## config.mk

```make
export PLATFORM = asap7
export DESIGN_NAME = spi_frame_rx_flat
export DESIGN_NICKNAME = d
export VERILOG_FILES = /design/src/rtl/spi_frame_rx_if.sv /design/src/rtl/spi_frame_rx.sv /design/src/flat_wrapper.sv
export SDC_FILE = /design/constraint.sdc
export NUM_CORES = 1
export LEC_CHECK = 0
export BUFFER_PORTS_ARGS = -buffer_cell BUFx4_ASAP7_75t_R
export CORE_ASPECT_RATIO = 1.5
export CORE_MARGIN = 0.75
export CORE_UTILIZATION = 30
export CORNER = BC
export DETAILED_ROUTE_END_ITERATION = 6
export PLACE_DENSITY = 0.52
export SETUP_SLACK_MARGIN = 10.0
export SYNTH_ARGS = -nofsm -noshare
export SYNTH_HDL_FRONTEND = slang
export SYNTH_SLANG_ARGS = --single-unit
```

## constraint.sdc

```tcl
# times in ps, capacitances in fF
create_clock -name clk -period 540 [get_ports clk]
set_input_delay 27 -clock clk [delete_from_list [all_inputs] [get_ports clk]]
set_output_delay 27 -clock clk [all_outputs]
set_load 1 [all_outputs]
```

## src/rtl/spi_frame_rx_if.sv

```systemverilog
// Pin-side SPI signals and register-write strobes of the SPI frame receiver.
// The slave modport is the receiver's view. The master modport is the
// view of whatever drives the pins and consumes the strobes.
interface spi_frame_rx_if;
    logic       sclk;
    logic       copi;
    logic       ncs;
    logic       wr_valid;
    logic [6:0] wr_addr;
    logic [7:0] wr_data;
    logic       frame_err;
    logic       addr_err;
    logic       busy;

    modport slave (
        input  sclk, copi, ncs,
        output wr_valid, wr_addr, wr_data, frame_err, addr_err, busy
    );

    modport master (
        output sclk, copi, ncs,
        input  wr_valid, wr_addr, wr_data, frame_err, addr_err, busy
    );
endinterface

```

## src/rtl/spi_frame_rx.sv

```systemverilog
// SPI mode-0 frame receiver.
// The SCLK, COPI and nCS pins are synchronised into the clk domain. Each
// frame is 1 R/W bit + 7 address bits + 8 data bits. A valid write produces
// a one-cycle register-write strobe. Short, long and out-of-range frames
// produce an error pulse instead. Read frames are dropped silently.
module spi_frame_rx #(
    parameter int SYNC_STAGES = 2,
    parameter int NUM_REGS    = 5,
    parameter int FRAME_BITS  = 16
) (
    input  logic             clk,
    input  logic             rst_n,
    spi_frame_rx_if.slave    bus
);
    localparam int CNT_W = $clog2(FRAME_BITS + 1);
    localparam logic [CNT_W-1:0] FULL_CNT = CNT_W'(FRAME_BITS);
    localparam logic [7:0] NUM_REGS_W = 8'(NUM_REGS);

    typedef enum logic [1:0] {IDLE, RECV, OVER} state_t;

    logic [SYNC_STAGES-1:0] sclk_sync_q, copi_sync_q, ncs_sync_q;
    logic                   sclk_prev_q, ncs_prev_q;
    logic                   s_sclk, s_copi, s_ncs;
    logic                   sclk_rise, ncs_fall, ncs_rise;

    state_t                  state_q, state_d;
    logic [CNT_W-1:0]        cnt_q, cnt_d;
    logic [FRAME_BITS-1:0]   shift_q, shift_d;
    logic                    wr_valid_q, wr_valid_d;
    logic                    frame_err_q, frame_err_d;
    logic                    addr_err_q, addr_err_d;
    logic [6:0]              wr_addr_q, wr_addr_d;
    logic [7:0]              wr_data_q, wr_data_d;
    logic                    busy_q;

    logic [6:0] frame_addr;
    logic [7:0] frame_data;
    logic       frame_write;

    assign s_sclk = sclk_sync_q[SYNC_STAGES-1];
    assign s_copi = copi_sync_q[SYNC_STAGES-1];
    assign s_ncs  = ncs_sync_q[SYNC_STAGES-1];

    assign sclk_rise = s_sclk & ~sclk_prev_q;
    assign ncs_fall  = ~s_ncs & ncs_prev_q;
    assign ncs_rise  = s_ncs & ~ncs_prev_q;

    assign frame_write = shift_q[FRAME_BITS-1];
    assign frame_addr  = shift_q[FRAME_BITS-2 -: 7];
    assign frame_data  = shift_q[7:0];

    // Pin synchronisers plus one history flop each; reset presets an idle bus.
    always_ff @(posedge clk or negedge rst_n) begin
        if (!rst_n) begin
            sclk_sync_q <= '0;
            copi_sync_q <= '0;
            ncs_sync_q  <= '1;
            sclk_prev_q <= 1'b0;
            ncs_prev_q  <= 1'b1;
        end else begin
            sclk_sync_q <= {sclk_sync_q[SYNC_STAGES-2:0], bus.sclk};
            copi_sync_q <= {copi_sync_q[SYNC_STAGES-2:0], bus.copi};
            ncs_sync_q  <= {ncs_sync_q[SYNC_STAGES-2:0], bus.ncs};
            sclk_prev_q <= s_sclk;
            ncs_prev_q  <= s_ncs;
        end
    end

    // State, shift register, counter and registered outputs.
    always_ff @(posedge clk or negedge rst_n) begin
        if (!rst_n) begin
            state_q     <= IDLE;
            cnt_q       <= '0;
            shift_q     <= '0;
            wr_valid_q  <= 1'b0;
            frame_err_q <= 1'b0;
            addr_err_q  <= 1'b0;
            wr_addr_q   <= '0;
            wr_data_q   <= '0;
            busy_q      <= 1'b0;
        end else begin
            state_q     <= state_d;
            cnt_q       <= cnt_d;
            shift_q     <= shift_d;
            wr_valid_q  <= wr_valid_d;
            frame_err_q <= frame_err_d;
            addr_err_q  <= addr_err_d;
            wr_addr_q   <= wr_addr_d;
            wr_data_q   <= wr_data_d;
            busy_q      <= ~s_ncs;
        end
    end

    // Next-state and frame evaluation. nCS rising takes priority over a
    // coincident SCLK edge, so that edge is never shifted in.
    always_comb begin
        state_d     = state_q;
        cnt_d       = cnt_q;
        shift_d     = shift_q;
        wr_valid_d  = 1'b0;
        frame_err_d = 1'b0;
        addr_err_d  = 1'b0;
        wr_addr_d   = wr_addr_q;
        wr_data_d   = wr_data_q;
        case (state_q)
            IDLE: begin
                if (ncs_fall) begin
                    cnt_d   = '0;
                    shift_d = '0;
                    state_d = RECV;
                end
            end
            RECV, OVER: begin
                if (ncs_rise) begin
                    state_d = IDLE;
                    if (state_q == OVER) begin
                        frame_err_d = 1'b1;
                    end else if (cnt_q == '0) begin
                        frame_err_d = 1'b0;
                    end else if (cnt_q != FULL_CNT) begin
                        frame_err_d = 1'b1;
                    end else if (frame_write) begin
                        if ({1'b0, frame_addr} >= NUM_REGS_W) begin
                            addr_err_d = 1'b1;
                        end else begin
                            wr_valid_d = 1'b1;
                            wr_addr_d  = frame_addr;
                            wr_data_d  = frame_data;
                        end
                    end
                end else if (state_q == RECV && sclk_rise) begin
                    if (cnt_q == FULL_CNT) begin
                        state_d = OVER;
                    end else begin
                        shift_d = {shift_q[FRAME_BITS-2:0], s_copi};
                        cnt_d   = cnt_q + 1'b1;
                    end
                end
            end
            default: state_d = IDLE;
        endcase
    end

    assign bus.wr_valid  = wr_valid_q;
    assign bus.wr_addr   = wr_addr_q;
    assign bus.wr_data   = wr_data_q;
    assign bus.frame_err = frame_err_q;
    assign bus.addr_err  = addr_err_q;
    assign bus.busy      = busy_q;
endmodule

```

## src/flat_wrapper.sv

```systemverilog
// flat-port wrapper written by rule: the top's interface ports become plain ports
module spi_frame_rx_flat 
#(
    parameter int SYNC_STAGES = 2,
    parameter int NUM_REGS    = 5,
    parameter int FRAME_BITS  = 16
)
  (clk, rst_n, bus_sclk, bus_copi, bus_ncs, bus_wr_valid, bus_wr_addr, bus_wr_data, bus_frame_err, bus_addr_err, bus_busy);
  spi_frame_rx_if bus_i ();
  input  logic clk;
  input  logic rst_n;
  input wire logic [$bits(bus_i.sclk)-1:0] bus_sclk;
  input wire logic [$bits(bus_i.copi)-1:0] bus_copi;
  input wire logic [$bits(bus_i.ncs)-1:0] bus_ncs;
  output wire logic [$bits(bus_i.wr_valid)-1:0] bus_wr_valid;
  output wire logic [$bits(bus_i.wr_addr)-1:0] bus_wr_addr;
  output wire logic [$bits(bus_i.wr_data)-1:0] bus_wr_data;
  output wire logic [$bits(bus_i.frame_err)-1:0] bus_frame_err;
  output wire logic [$bits(bus_i.addr_err)-1:0] bus_addr_err;
  output wire logic [$bits(bus_i.busy)-1:0] bus_busy;
  assign bus_i.sclk = bus_sclk;
  assign bus_i.copi = bus_copi;
  assign bus_i.ncs = bus_ncs;
  assign bus_wr_valid = bus_i.wr_valid;
  assign bus_wr_addr = bus_i.wr_addr;
  assign bus_wr_data = bus_i.wr_data;
  assign bus_frame_err = bus_i.frame_err;
  assign bus_addr_err = bus_i.addr_err;
  assign bus_busy = bus_i.busy;
  spi_frame_rx #(.SYNC_STAGES(SYNC_STAGES), .NUM_REGS(NUM_REGS), .FRAME_BITS(FRAME_BITS)) u_core (.clk(clk), .rst_n(rst_n), .bus(bus_i));
endmodule
```

* After elaboration in Yosys (flattened, before gate mapping)
Cells that the tools add are included.
Operators by class: equal/unequal tests 10, muxes and demuxes 34, add/subtract/negate cells 1, bitwise operators 10, order comparisons 1, reduce and logical (&&, ||, !) cells 8
Operators by type and width (number):
- $mux W16 | 4
- $pmux W16 S2 | 1
- $mux W5 | 4
- $mux W1 | 19
- $pmux W5 S2 | 1
- $mux W2 | 4
- $ge A7 B3 Y1 const B | 1
- $not A1 Y1 | 7
- $reduce_and A7 Y1 | 1
- $ne A3 B1 Y1 const B | 2
- $add A5 B1 Y5 const B | 1
- $eq A5 B5 Y1 const B | 1
- $logic_not A5 Y1 | 1
- $ne A5 B5 Y1 const B | 1
- $reduce_and A5 Y1 | 1
- $ne A2 B1 Y1 const B | 2
- $ne A2 B2 Y1 const B | 2
- $pmux W2 S2 | 1
- $and A1 B1 Y1 | 3
- $reduce_and A3 Y1 | 1
- $eq A2 B1 Y1 const B | 1
- $eq A2 B2 Y1 const B | 1
- $logic_not A2 Y1 | 1
- $reduce_bool A2 Y1 | 1
- other kinds (2) | 2
Storage, ports and cells: bits of input ports 5, output and inout port bits 19, register bits after elaboration 50

* Depth between registers and ports, before layout
Gate-level depths: netlist of run 1.
depth in word-level cells 8, gate-level depth with buffers 9

* Worst setup path after synthesis of run 1
Ideal clock, no wire load.
path kind flip-flop to flip-flop, from reg u_core.cnt_q[1], to reg u_core.shift_q[10], setup slack 348.5 ps, buffers on the path 2, required time 524.2 ps, stages on the path, launching flop included 7, data arrival time 175.7 ps, library setup time 15.8 ps, period minus slack after synthesis 191.5 ps, cell sequence DFFASRHQNx1 AND4x1 AND2x2 OR5x1 BUFx3 BUFx6f OAI22x1
On the way: cells in the longest elaborated chain, start to end 3
RTL lines:
- from (decl) | RTL line spi_frame_rx.sv:27 | logic [CNT_W-1:0] cnt_q, cnt_d;
- from (signal assigned) | RTL line spi_frame_rx.sv:83 | cnt_q <= cnt_d;
- $eq A5 B5 Y1 | RTL line spi_frame_rx.sv:132 | if (cnt_q == FULL_CNT) begin
- $ne A2 B2 Y1 (no source line)
- $reduce_and A5 Y1 (no source line)
- to (signal assigned) | RTL line spi_frame_rx.sv:84 | shift_q <= shift_d;
- to (decl) | RTL line spi_frame_rx.sv:28 | logic [FRAME_BITS-1:0] shift_q, shift_d;
No other way between the ends. A chain may end at the register's enable or synchronous reset.

* Final worst setup path of run 1
from reg u_core.cnt_q[0], to reg u_core.cnt_q[0]
On the way: cells in the longest elaborated chain, start to end 5, elaborated cells between the ends (all ways) 8, classes of those cells add/sub: 1; eq/ne: 2; mux: 4; reduce/logical: 1
RTL lines:
- $add A5 B1 Y5 | RTL line spi_frame_rx.sv:136 | cnt_d = cnt_q + 1'b1;
- $mux W5 | RTL line spi_frame_rx.sv:132
- $mux W5 | RTL line spi_frame_rx.sv:131 | end else if (state_q == RECV && sclk_rise) begin
- $mux W5 | RTL line spi_frame_rx.sv:114 | if (ncs_rise) begin
- $pmux W5 S2 | RTL line spi_frame_rx.sv:105 | case (state_q)
Several ways; a longest one is shown, not always the timed one. The select of a mux whose other input is x is not followed.

==> results of run 1 <==
[sequential cells by signal, indices dropped and copies added (netlist names), 2 cells and up]
register,flops
u_core.ncs_sync_q,2
u_core.copi_sync_q,2
u_core.bus.wr_data,8
u_core.cnt_q,5
u_core.bus.wr_addr,7
u_core.state_q,2
u_core.shift_q,16
u_core.sclk_sync_q,2
[area by class of cell]
type                       instances  area share [%]
clock buffer                       7            2.49
clock inverter                     1           0.186
inverter                          34            3.87
multi-input combinational         89            25.3
sequential                        50            48.4
tap                               92            6.85
tie                               50            5.58
timing repair buffer              30            7.30
[synthesized netlist by cell type]
cell	instances
INVx2	2
OAI21x1	4
OR2x2	1
OAI22x1	17
NOR2x1	7
XOR2x2	1
INVx1	32
AO21x1	5
BUFx3	4
AND5x2	1
XNOR2x2	1
DFFASRHQNx1	50
AND2x2	5
BUFx12f	2
AND5x1	2
OR3x1	1
AND4x1	1
AOI21x1	1
NOR3x1	2
OA211x2	1
TIEHIx1	1
OA21x2	15
NAND2x1	16
BUFx6f	5
OR4x1	4
OR5x1	3
AO32x1	1
[cells by family after synthesis]
family | count (synthesis)
flip-flops | 50
buffers and inverters | 45
AO/OA/AOI/OAI | 44
other | 1
XOR/XNOR | 2
AND/OR/NAND/NOR | 43
[how the worst max path moves through the flow]
stage | startpoint | endpoint | slack, ps
after floorplan | u_core.cnt_q[1] | u_core.shift_q[10] | 349
after global placement | u_core.cnt_q[0] | u_core.cnt_q[0] | 284
after detailed placement | u_core.cnt_q[0] | u_core.cnt_q[0] | 282
after CTS | u_core.cnt_q[0] | u_core.cnt_q[0] | 280
after global routing | u_core.cnt_q[0] | u_core.cnt_q[0] | 273
final | u_core.cnt_q[0] | u_core.cnt_q[0] | 280
[critical path, stage by stage, from the launching register on]
cell and delay [ps]:
DFFASRHQNx1 68, AND4x1 23, AND2x2 18, OR5x1 89, OR2x2 38, OAI21x1 6
[power by group through the flow]
stage | Combinational [W] | Sequential (W) | Clock (W)
after floorplan | 0.0000697 | 0.000101 | 0
after global placement | 0.0000599 | 0.000109 | 0
after detailed placement | 0.0000599 | 0.000109 | 0
after CTS | 0.0000611 | 0.000106 | 0.0000955
after global routing | 0.0000642 | 0.000107 | 0.0000997
final | 0.0000605 | 0.000106 | 0.0000934
[per-stage QoR]
| stage | total power, W | setup slack, ps | std cells | instance area (um^2) | utilization [%] |
|---|---|---|---|---|---|
| floorplan | 0.000171 | 349 | 234 | 34.2 | - |
| finish | 0.000260 | 280 | 353 | 39.2 | 37.4 |
| CTS | 0.000263 | 280 | 353 | 39.2 | 37.4 |
| global route | 0.000271 | 273 | 353 | 39.2 | 37.4 |
| global placement | 0.000169 | 284 | 338 | 37.6 | 35.9 |
| detailed placement | 0.000169 | 282 | 338 | 37.6 | 35.9 |
[metal layers]
layer / part of all wire [%] / vias up / track usage (%)
M7: 0 / - / 0
M5: 3.8 / 0 / 2.17
M2: 37 / 1049 / 8.87
M4: 4.5 / 18 / 1.51
M1: - / 703 / -
M3: 55 / 49 / 9.85
M6: 0 / 0 / 0
==> impl_metrics.yaml, run 1 <==
detailed_routing:
  first_iter_violations: 76
  wl_m3_um: 256
  routedWlPerCell_um: 1.33
  drt_pass1_iterations: 2
  routed_via_density: 5.15
  routed-wl-m4_um: 21
  wl_m2_um: 172
  drc_errors: 0
  routed_wl_um: 468
  ant_nets: 0
  num_vias: 1819
clock_tree:
  cts_tree: "done"
  cts.clk_slew.worst_paths_ps: 23
  cts-root-buf: "BUFx4"
  cts_setup_buffers: 0
  clk_path_buf_depth: 2
  htreeDepth: 2
  clock_sinks: 50
  hold_buffers: 7
  clock_latency_ps: 45
  cts.repair.resized: 0
  cts_buffers: 5
sta:
  slew_viol_final: 0
  min_period_ps: 260
  setup_tns_ps: 0
  skew_ps: 3.97
  rsz0062_at_grt: "no"
  relSlewSlack_pct: 51.3
  whs_ps: 6.22
  max_freq_ghz: 3.84
  worst_pin_slew_ps: 156
  hold_viol: 0
  period_share_pct: 48.2
  setup_viol: 0
grt:
  grt_pass1_wl_um: 820
  grt_overflow: 0
  track_usage_pct: 4.59
  grt_max_degree: 51
  grt_pass1_vias: 1805
critical_path:
  path_max_fanout: 17
  cp.arrival_ps: 293
  path_class: "reg -> reg"
  critPathRequiredTime_ps: 572
  end_kind: "register"
  rr_worst_depth: 5
  critPathLaunchType: "register"
  timing.rr.start: "u_core.cnt_q[0]"
  r2r_end: "u_core.cnt_q[0]"
  reg2reg_slack_ps: 280
synth:
  synth-seq-cells: 50
  synth_top_area_share_pct: 59.2
  synth_fa_ha_area_share_pct: 0
  ys_seq_area_share_pct: 59.2
  synthXorXnorAreaFrac_pct: 1.00
  ys_top_cells_by_area: "DFFASRHQNx1, OAI22x1, OA21x2"
  synth_cell_types: 27
  synth_compound_area_share_pct: 16.4
  synth-simple-area-share_pct: 13.5
  synth_comb_area_leader: "compound AO/OA/AOI/OAI gates"
  syn_area_per_cell_um2: 0.173
  synthCells: 185
  syn-cell-area_um2: 32.0
  synth_area_leader_cell: "DFFASRHQNx1"
  synth_warnings: 1
die:
  start_util_pct: 30.6
  die_w_um: 9.94
  ios: 24
  design.core.area_um2: 105
  dieArea_um2: 141
  row_count: 46
  die_y_um: 14.2
finish:
  register_area_um2: 19.0
  layout_common_cells: "DFFASRHQNx1, TIEHIx1, INVx1"
  num_antenna_cells: 0
  multiInputGateArea_um2: 9.91
  nFillCells: 522
  nets: 265
  area_growth_pct: 22.3
  drive_gt1_share_pct: 24.9
power_and_ir_drop:
  p_switching_w: 0.0000969
  powerDensity_nw_per_um2: 6650
  peakVddDrop_mv: 1.72
  p_seq_share_pct: 40.9
  leakagePower_nw: 16.2
  internal-power_w: 0.000163
  p_sw_share_pct: 37.2
  p_comb_share_pct: 23.3
  power.share.clock_pct: 35.9
placed_design:
  hpwl_um: 321
  place.port_buffers: 23
  gp_congestion: 0.503
hold_path:
  hp-class: "in -> async"
job:
  drv_cap: 0
run_status:
  run_status: "finished clean"
(Power assumes the default switching activity.)
==> run 2: changes to the inputs <==
--- a/config.mk
+++ b/config.mk
@@ -5,13 +5,14 @@
 export SDC_FILE = /design/constraint.sdc
 export NUM_CORES = 1
 export LEC_CHECK = 0
+export ABC_AREA = 1
 export BUFFER_PORTS_ARGS = -buffer_cell BUFx4_ASAP7_75t_R
 export CORE_ASPECT_RATIO = 1.5
 export CORE_MARGIN = 0.75
 export CORE_UTILIZATION = 30
 export CORNER = BC
 export DETAILED_ROUTE_END_ITERATION = 6
-export PLACE_DENSITY = 0.52
+export PLACE_DENSITY = 0.53
 export SETUP_SLACK_MARGIN = 10.0
 export SYNTH_ARGS = -nofsm -noshare
 export SYNTH_HDL_FRONTEND = slang
==> constraint.sdc (replaced) <==
# times in ps, capacitances in fF
create_clock -name clk -period 210 [get_ports clk]
set_input_delay 10.5 -clock clk [delete_from_list [all_inputs] [get_ports clk]]
set_output_delay 10.5 -clock clk [all_outputs]
set_load 1 [all_outputs]
==> impl_metrics.yaml, run 2 <==
finish:
  drive_gt1_share_pct: 26.0
  multiInputGateArea_um2: 17.7
  final_common_cell: "OAI21x1"
  nFillCells: 667
  regMostFlops: "u_core.shift_q"
  area_growth_pct: 22.8
  largest_reg_flops: 16
  stdcell_area_um2: 50.6
  register_area_um2: 19.0
  fin_cells: 469
  nets: 369
  num_antenna_cells: 0
  final_core_util_pct: 37.7
  layout_common_cells: "OAI21x1, DFFASRHQNx1, TIEHIx1"
clock_tree:
  cts-root-buf: "BUFx4"
  clk_path_buf_depth: 2
  cts_buffers: 5
  htreeDepth: 2
  clock_latency_ps: 44
  cts_tree: "done"
  clock_sinks: 50
  cts.clk_slew.worst_paths_ps: 22
die:
  design.core.area_um2: 134
  ios: 24
  row_count: 52
  dieArea_um2: 176
  die_y_um: 15.9
  start_util_pct: 30.7
  die_w_um: 11.1
synth:
  yosysMostFrequentCell: "OAI21x1"
  synthCells: 271
  yosys-top-cells-count: "OAI21x1, DFFASRHQNx1, INVx1"
  ys_top_cells_by_area: "DFFASRHQNx1, OAI21x1, NAND2x1"
  syn-cell-area_um2: 41.2
  syn_area_per_cell_um2: 0.152
  synth-seq-cells: 50
  synth_cell_types: 26
  synth_top_area_share_pct: 46.0
  synth_warnings: 1
  synth_area_leader_cell: "DFFASRHQNx1"
  ys_async_sr_fraction_pct: 100
  synthFlopType: "DFFASRHQNx1"
  ys_seq_area_share_pct: 46.0
grt:
  grt_pass1_vias: 2324
  grt_max_degree: 41
  grt_pass1_wl_um: 1080
  track_usage_pct: 4.84
  grt_overflow: 0
run_status:
  run_status: "finished clean"
power_and_ir_drop:
  power.share.clock_pct: 20.8
  p_sw_share_pct: 49.1
  powerDensity_nw_per_um2: 21900
  p_seq_share_pct: 26.7
  internal-power_w: 0.000564
  p_comb_share_pct: 52.5
  leakagePower_nw: 24.6
  p_switching_w: 0.000544
  peakVddDrop_mv: 8.19
critical_path:
  cpLargestDelayFamily: "flip-flops"
  path_class: "reg -> reg"
  critical-path-max-stage-delay_ps: 65
  critPathRequiredTime_ps: 240
  end_kind: "register"
  rr_worst_depth: 6
  path_cells: "XOR2x2 > NAND3x1 > NOR2x2 > BUFx6f > NAND3x1 > NAND2x1"
  path_max_fanout: 11
  critPathLaunchType: "register"
  path_buf_inv: 1
  critical_path.slowest_cell: "DFFASRHQNx1"
  cp_common_cell: "NAND3x1"
  path_depth: 6
  cp.arrival_ps: 224
placed_design:
  dp_worst_setup_slack_ps: 14.2
  place.port_buffers: 23
  numPlacedInstances: 445
  gp_congestion: 0.522
  hpwl_um: 449
  dpl_cell_area_um2: 48.4
sta:
  setup_viol: 0
  rsz0062_at_grt: "no"
  slew_viol_final: 0
  fin_ws_ps: 16.5
  period_share_pct: 92.1
  setup_tns_ps: 0
  max_freq_ghz: 5.17
  relSlewSlack_pct: 58.5
  skew_ps: 3.20
  worst_pin_slew_ps: 133
  hold_viol: 0
  min_period_ps: 193
hold_path:
  hp-class: "in -> async"
detailed_routing:
  routed_via_density: 5.06
  routedWlPerCell_um: 1.35
  drt_pass1_iterations: 2
  wl_m2_um: 223
  ant_nets: 0
  routed-wl-m4_um: 30
  num_vias: 2374
  drc_errors: 0
  wl_m3_um: 354
  routed_wl_um: 632
  first_iter_violations: 52
job:
  drv_cap: 0
run 2: cell count changes in the layout (fill, tap and decap cells not counted), sizes merged, moves of 11 or more:
cell,previous run,this run
OAI21,4,59
NAND2,16,43
BUF,37,60
INV,35,58
OAI22,17,0
NAND3,0,13
OA21,15,4
run 2: cell families (layout without fill, tap and decap cells):
kind of cell,Yosys count,after routing,share of synthesized area (%)
DFF,50,50,46.0
and+or+nand+nor,76,76,23.1
xor gates and xnor gates,1,1,0.424
other,1,50,0.106
buffers and inverters,73,118,10.9
AOI/OAI and AO/OA,70,70,19.4
run 2: worst paths after layout:
kind / startpoint / endpoint / slack [ps]
worst min register to register: u_core.copi_sync_q[0] / u_core.copi_sync_q[1] / 31
min in group clk: bus_copi / u_core.copi_sync_q[0] / 4
worst max register to register: u_core.state_q[1] / u_core.bus.wr_data[6] / 17
worst min-delay path: rst_n / u_core.ncs_prev_q / 1
max in group asynchronous: rst_n / u_core.bus.wr_addr[2] / 130
worst max-delay path: u_core.state_q[1] / u_core.bus.wr_data[6] / 17
run 2: metal layers:
layer | global-route usage, % | vias up | part of all wire [%]
M1 | - | 960 | -
M2 | 9.52 | 1325 | 35
M3 | 10.8 | 67 | 56
M4 | 1.24 | 22 | 4.7
M5 | 1.85 | 0 | 3.8
M6 | 0 | 0 | 0
M7 | 0 | - | 0
run 2: metrics by stage:
step                      hold slack (ps)  power (W)
after floorplan                     -15.3   0.000818
after global placement               16.8   0.000857
after detailed placement             16.8   0.000859
after CTS                           0.992    0.00109
after global routing                 2.13    0.00115
final                                1.40    0.00111
run 2: power groups by stage:
stage	clock (W)	sequential, W	combinational (W)
after detailed placement	0	0.000305	0.000553
after CTS	0.000237	0.000298	0.000560
after global routing	0.000247	0.000297	0.000607
after floorplan	0	0.000288	0.000530
after global placement	0	0.000305	0.000552
final	0.000230	0.000296	0.000582
run 2: tightest hold or removal path: cells and delay by family:
family	cells	cell delay (ps)
buffers and inverters	4	56
run 2: timing repair:
item                       CTS  global route
setup endpoints to repair    0            18
hold buffers                13             0
resized for setup            0             1
hold endpoints to repair    53             0
setup buffers                0             3
run 2: final cells by class:
type / count / share of cell area, %
inverters: 58 / 5.33
multi-input cells: 147 / 35.0
well taps: 104 / 5.99
flip-flops and latches: 50 / 37.4
repair buffers: 52 / 9.97
clock buffers: 8 / 1.96
tie cells: 50 / 4.32
==> run 3: changes to the inputs <==
--- a/config.mk
+++ b/config.mk
@@ -5,14 +5,13 @@
 export SDC_FILE = /design/constraint.sdc
 export NUM_CORES = 1
 export LEC_CHECK = 0
-export ABC_AREA = 1
 export BUFFER_PORTS_ARGS = -buffer_cell BUFx4_ASAP7_75t_R
 export CORE_ASPECT_RATIO = 1.5
 export CORE_MARGIN = 0.75
 export CORE_UTILIZATION = 30
 export CORNER = BC
 export DETAILED_ROUTE_END_ITERATION = 6
-export PLACE_DENSITY = 0.53
+export PLACE_DENSITY = 0.54
 export SETUP_SLACK_MARGIN = 10.0
 export SYNTH_ARGS = -nofsm -noshare
 export SYNTH_HDL_FRONTEND = slang
==> impl_metrics.yaml, run 3 (synthesis gave the netlist of run 1 again) <==
hold_path:
  hp-class: "in -> reg"
sta:
  setup_viol: 0
  hold_viol: 0
  rsz0062_at_grt: "no"
  setup_tns_ps: 0
  max_freq_ghz: 5.10
  worst_pin_slew_ps: 175
  slew_viol_final: 0
  skew_ps: 3.17
  relSlewSlack_pct: 45.3
  min_period_ps: 196
  fin_ws_ps: 14.1
  period_share_pct: 93.3
die:
  die_y_um: 14.2
  dieArea_um2: 141
  die_w_um: 9.94
  start_util_pct: 30.6
  ios: 24
  design.core.area_um2: 105
  row_count: 46
detailed_routing:
  first_iter_violations: 40
  drt_pass1_iterations: 3
  routed_wl_um: 487
  num_vias: 1883
  ant_nets: 0
  routed_via_density: 4.99
  drc_errors: 0
  routedWlPerCell_um: 1.29
grt:
  grt_max_degree: 48
  grt_pass1_wl_um: 835
  grt_overflow: 0
  grt_pass1_vias: 1806
  track_usage_pct: 4.75
finish:
  multiInputGateArea_um2: 9.91
  register_area_um2: 19.0
  area_growth_pct: 28.8
  drive_gt1_share_pct: 31.2
  regMostFlops: "u_core.shift_q"
  num_antenna_cells: 0
  layout_common_cells: "DFFASRHQNx1, TIEHIx1, INVx1"
  nFillCells: 546
  nets: 289
  largest_reg_flops: 16
clock_tree:
  clock_latency_ps: 44
  cts.repair.resized: 0
  clock_sinks: 50
  cts-root-buf: "BUFx4"
  cts_buffers: 5
  htreeDepth: 2
  clk_path_buf_depth: 2
  cts.clk_slew.worst_paths_ps: 21
  cts_tree: "done"
power_and_ir_drop:
  powerDensity_nw_per_um2: 16900
  leakagePower_nw: 18.6
  peakVddDrop_mv: 3.92
placed_design:
  hpwl_um: 335
  gp_congestion: 0.516
  place.port_buffers: 23
  dp_worst_setup_slack_ps: 14.2
critical_path:
  path_buf_inv: 1
  path_cells: "BUFx3 > XNOR2x2 > AO21x1 > OR5x1 > OAI21x1"
  critPathRequiredTime_ps: 240
  path_max_fanout: 6
  cpLargestDelayFamily: "flip-flops"
  cp.arrival_ps: 226
  end_kind: "register"
  critical_path.slowest_cell: "DFFASRHQNx1"
  critical-path-max-stage-delay_ps: 59
  critPathLaunchType: "register"
  reg2reg_slack_ps: 14
  path_class: "reg -> reg"
job:
  drv_cap: 0
run_status:
  run_status: "finished clean"
## run 3: timing repair
action / in CTS / in global routing
endpoints found under the setup margin: 0 / 29
hold buffers: 14 / 0
setup buffers: 0 / 6
hold endpoints to repair: 50 / 0
## run 3: metal layers
metal  track usage [%]  vias up  routed length [um]
M5                2.05        0                  17
M4                1.57       18                  24
M1                   -      751                   -
M3                10.8       47                 281
M7                   0        -                   0
M6                   0        0                   0
M2                8.61     1067                 163
## run 3: final timing paths
check,start,endpoint,cells past startpoint
min in group asynchronous,rst_n,u_core.ncs_prev_q,5
max,u_core.state_q[1],u_core.cnt_q[2],5
max in group asynchronous,rst_n,u_core.bus.wr_data[1],5
max reg2reg,u_core.state_q[1],u_core.cnt_q[2],5
min reg2reg,u_core.ncs_sync_q[0],u_core.ncs_sync_q[1],1
min,bus_sclk,u_core.sclk_sync_q[0],4
## run 3: area by class of cell
class,instances,area share [%]
flip-flops and latches,50,46.0
multi-input cells,89,24.0
repair buffers,54,12.0
well taps,92,6.50
tie cells,50,5.30
inverters,34,3.68
clock buffers,8,2.51
## run 3: tightest hold or removal path, cell delays in order
cell	delay, ps
BUFx2	10
BUFx2	12
BUFx4	17
BUFx2	13
## run 3: stage by stage
step | instance area (um^2) | power [W] | instances | util [%] | hold WS (ps)
global placement | 38.6 | 0.000448 | 349 | 36.9 | 16.7
floorplan | 34.2 | 0.000440 | 234 | - | -15.3
global route | 41.2 | 0.000728 | 377 | 39.4 | 2.92
detailed placement | 38.6 | 0.000448 | 349 | 36.9 | 16.8
finish | 41.2 | 0.000699 | 377 | 39.4 | 4.33
CTS | 40.7 | 0.000685 | 371 | 38.9 | 3.40
## run 3: power by group
part           internal, W  switching (W)  leakage [nW]
clock             0.000121       0.000109         0.837
combinational    0.0000868       0.000123          12.6
sequential        0.000241      0.0000190          5.17
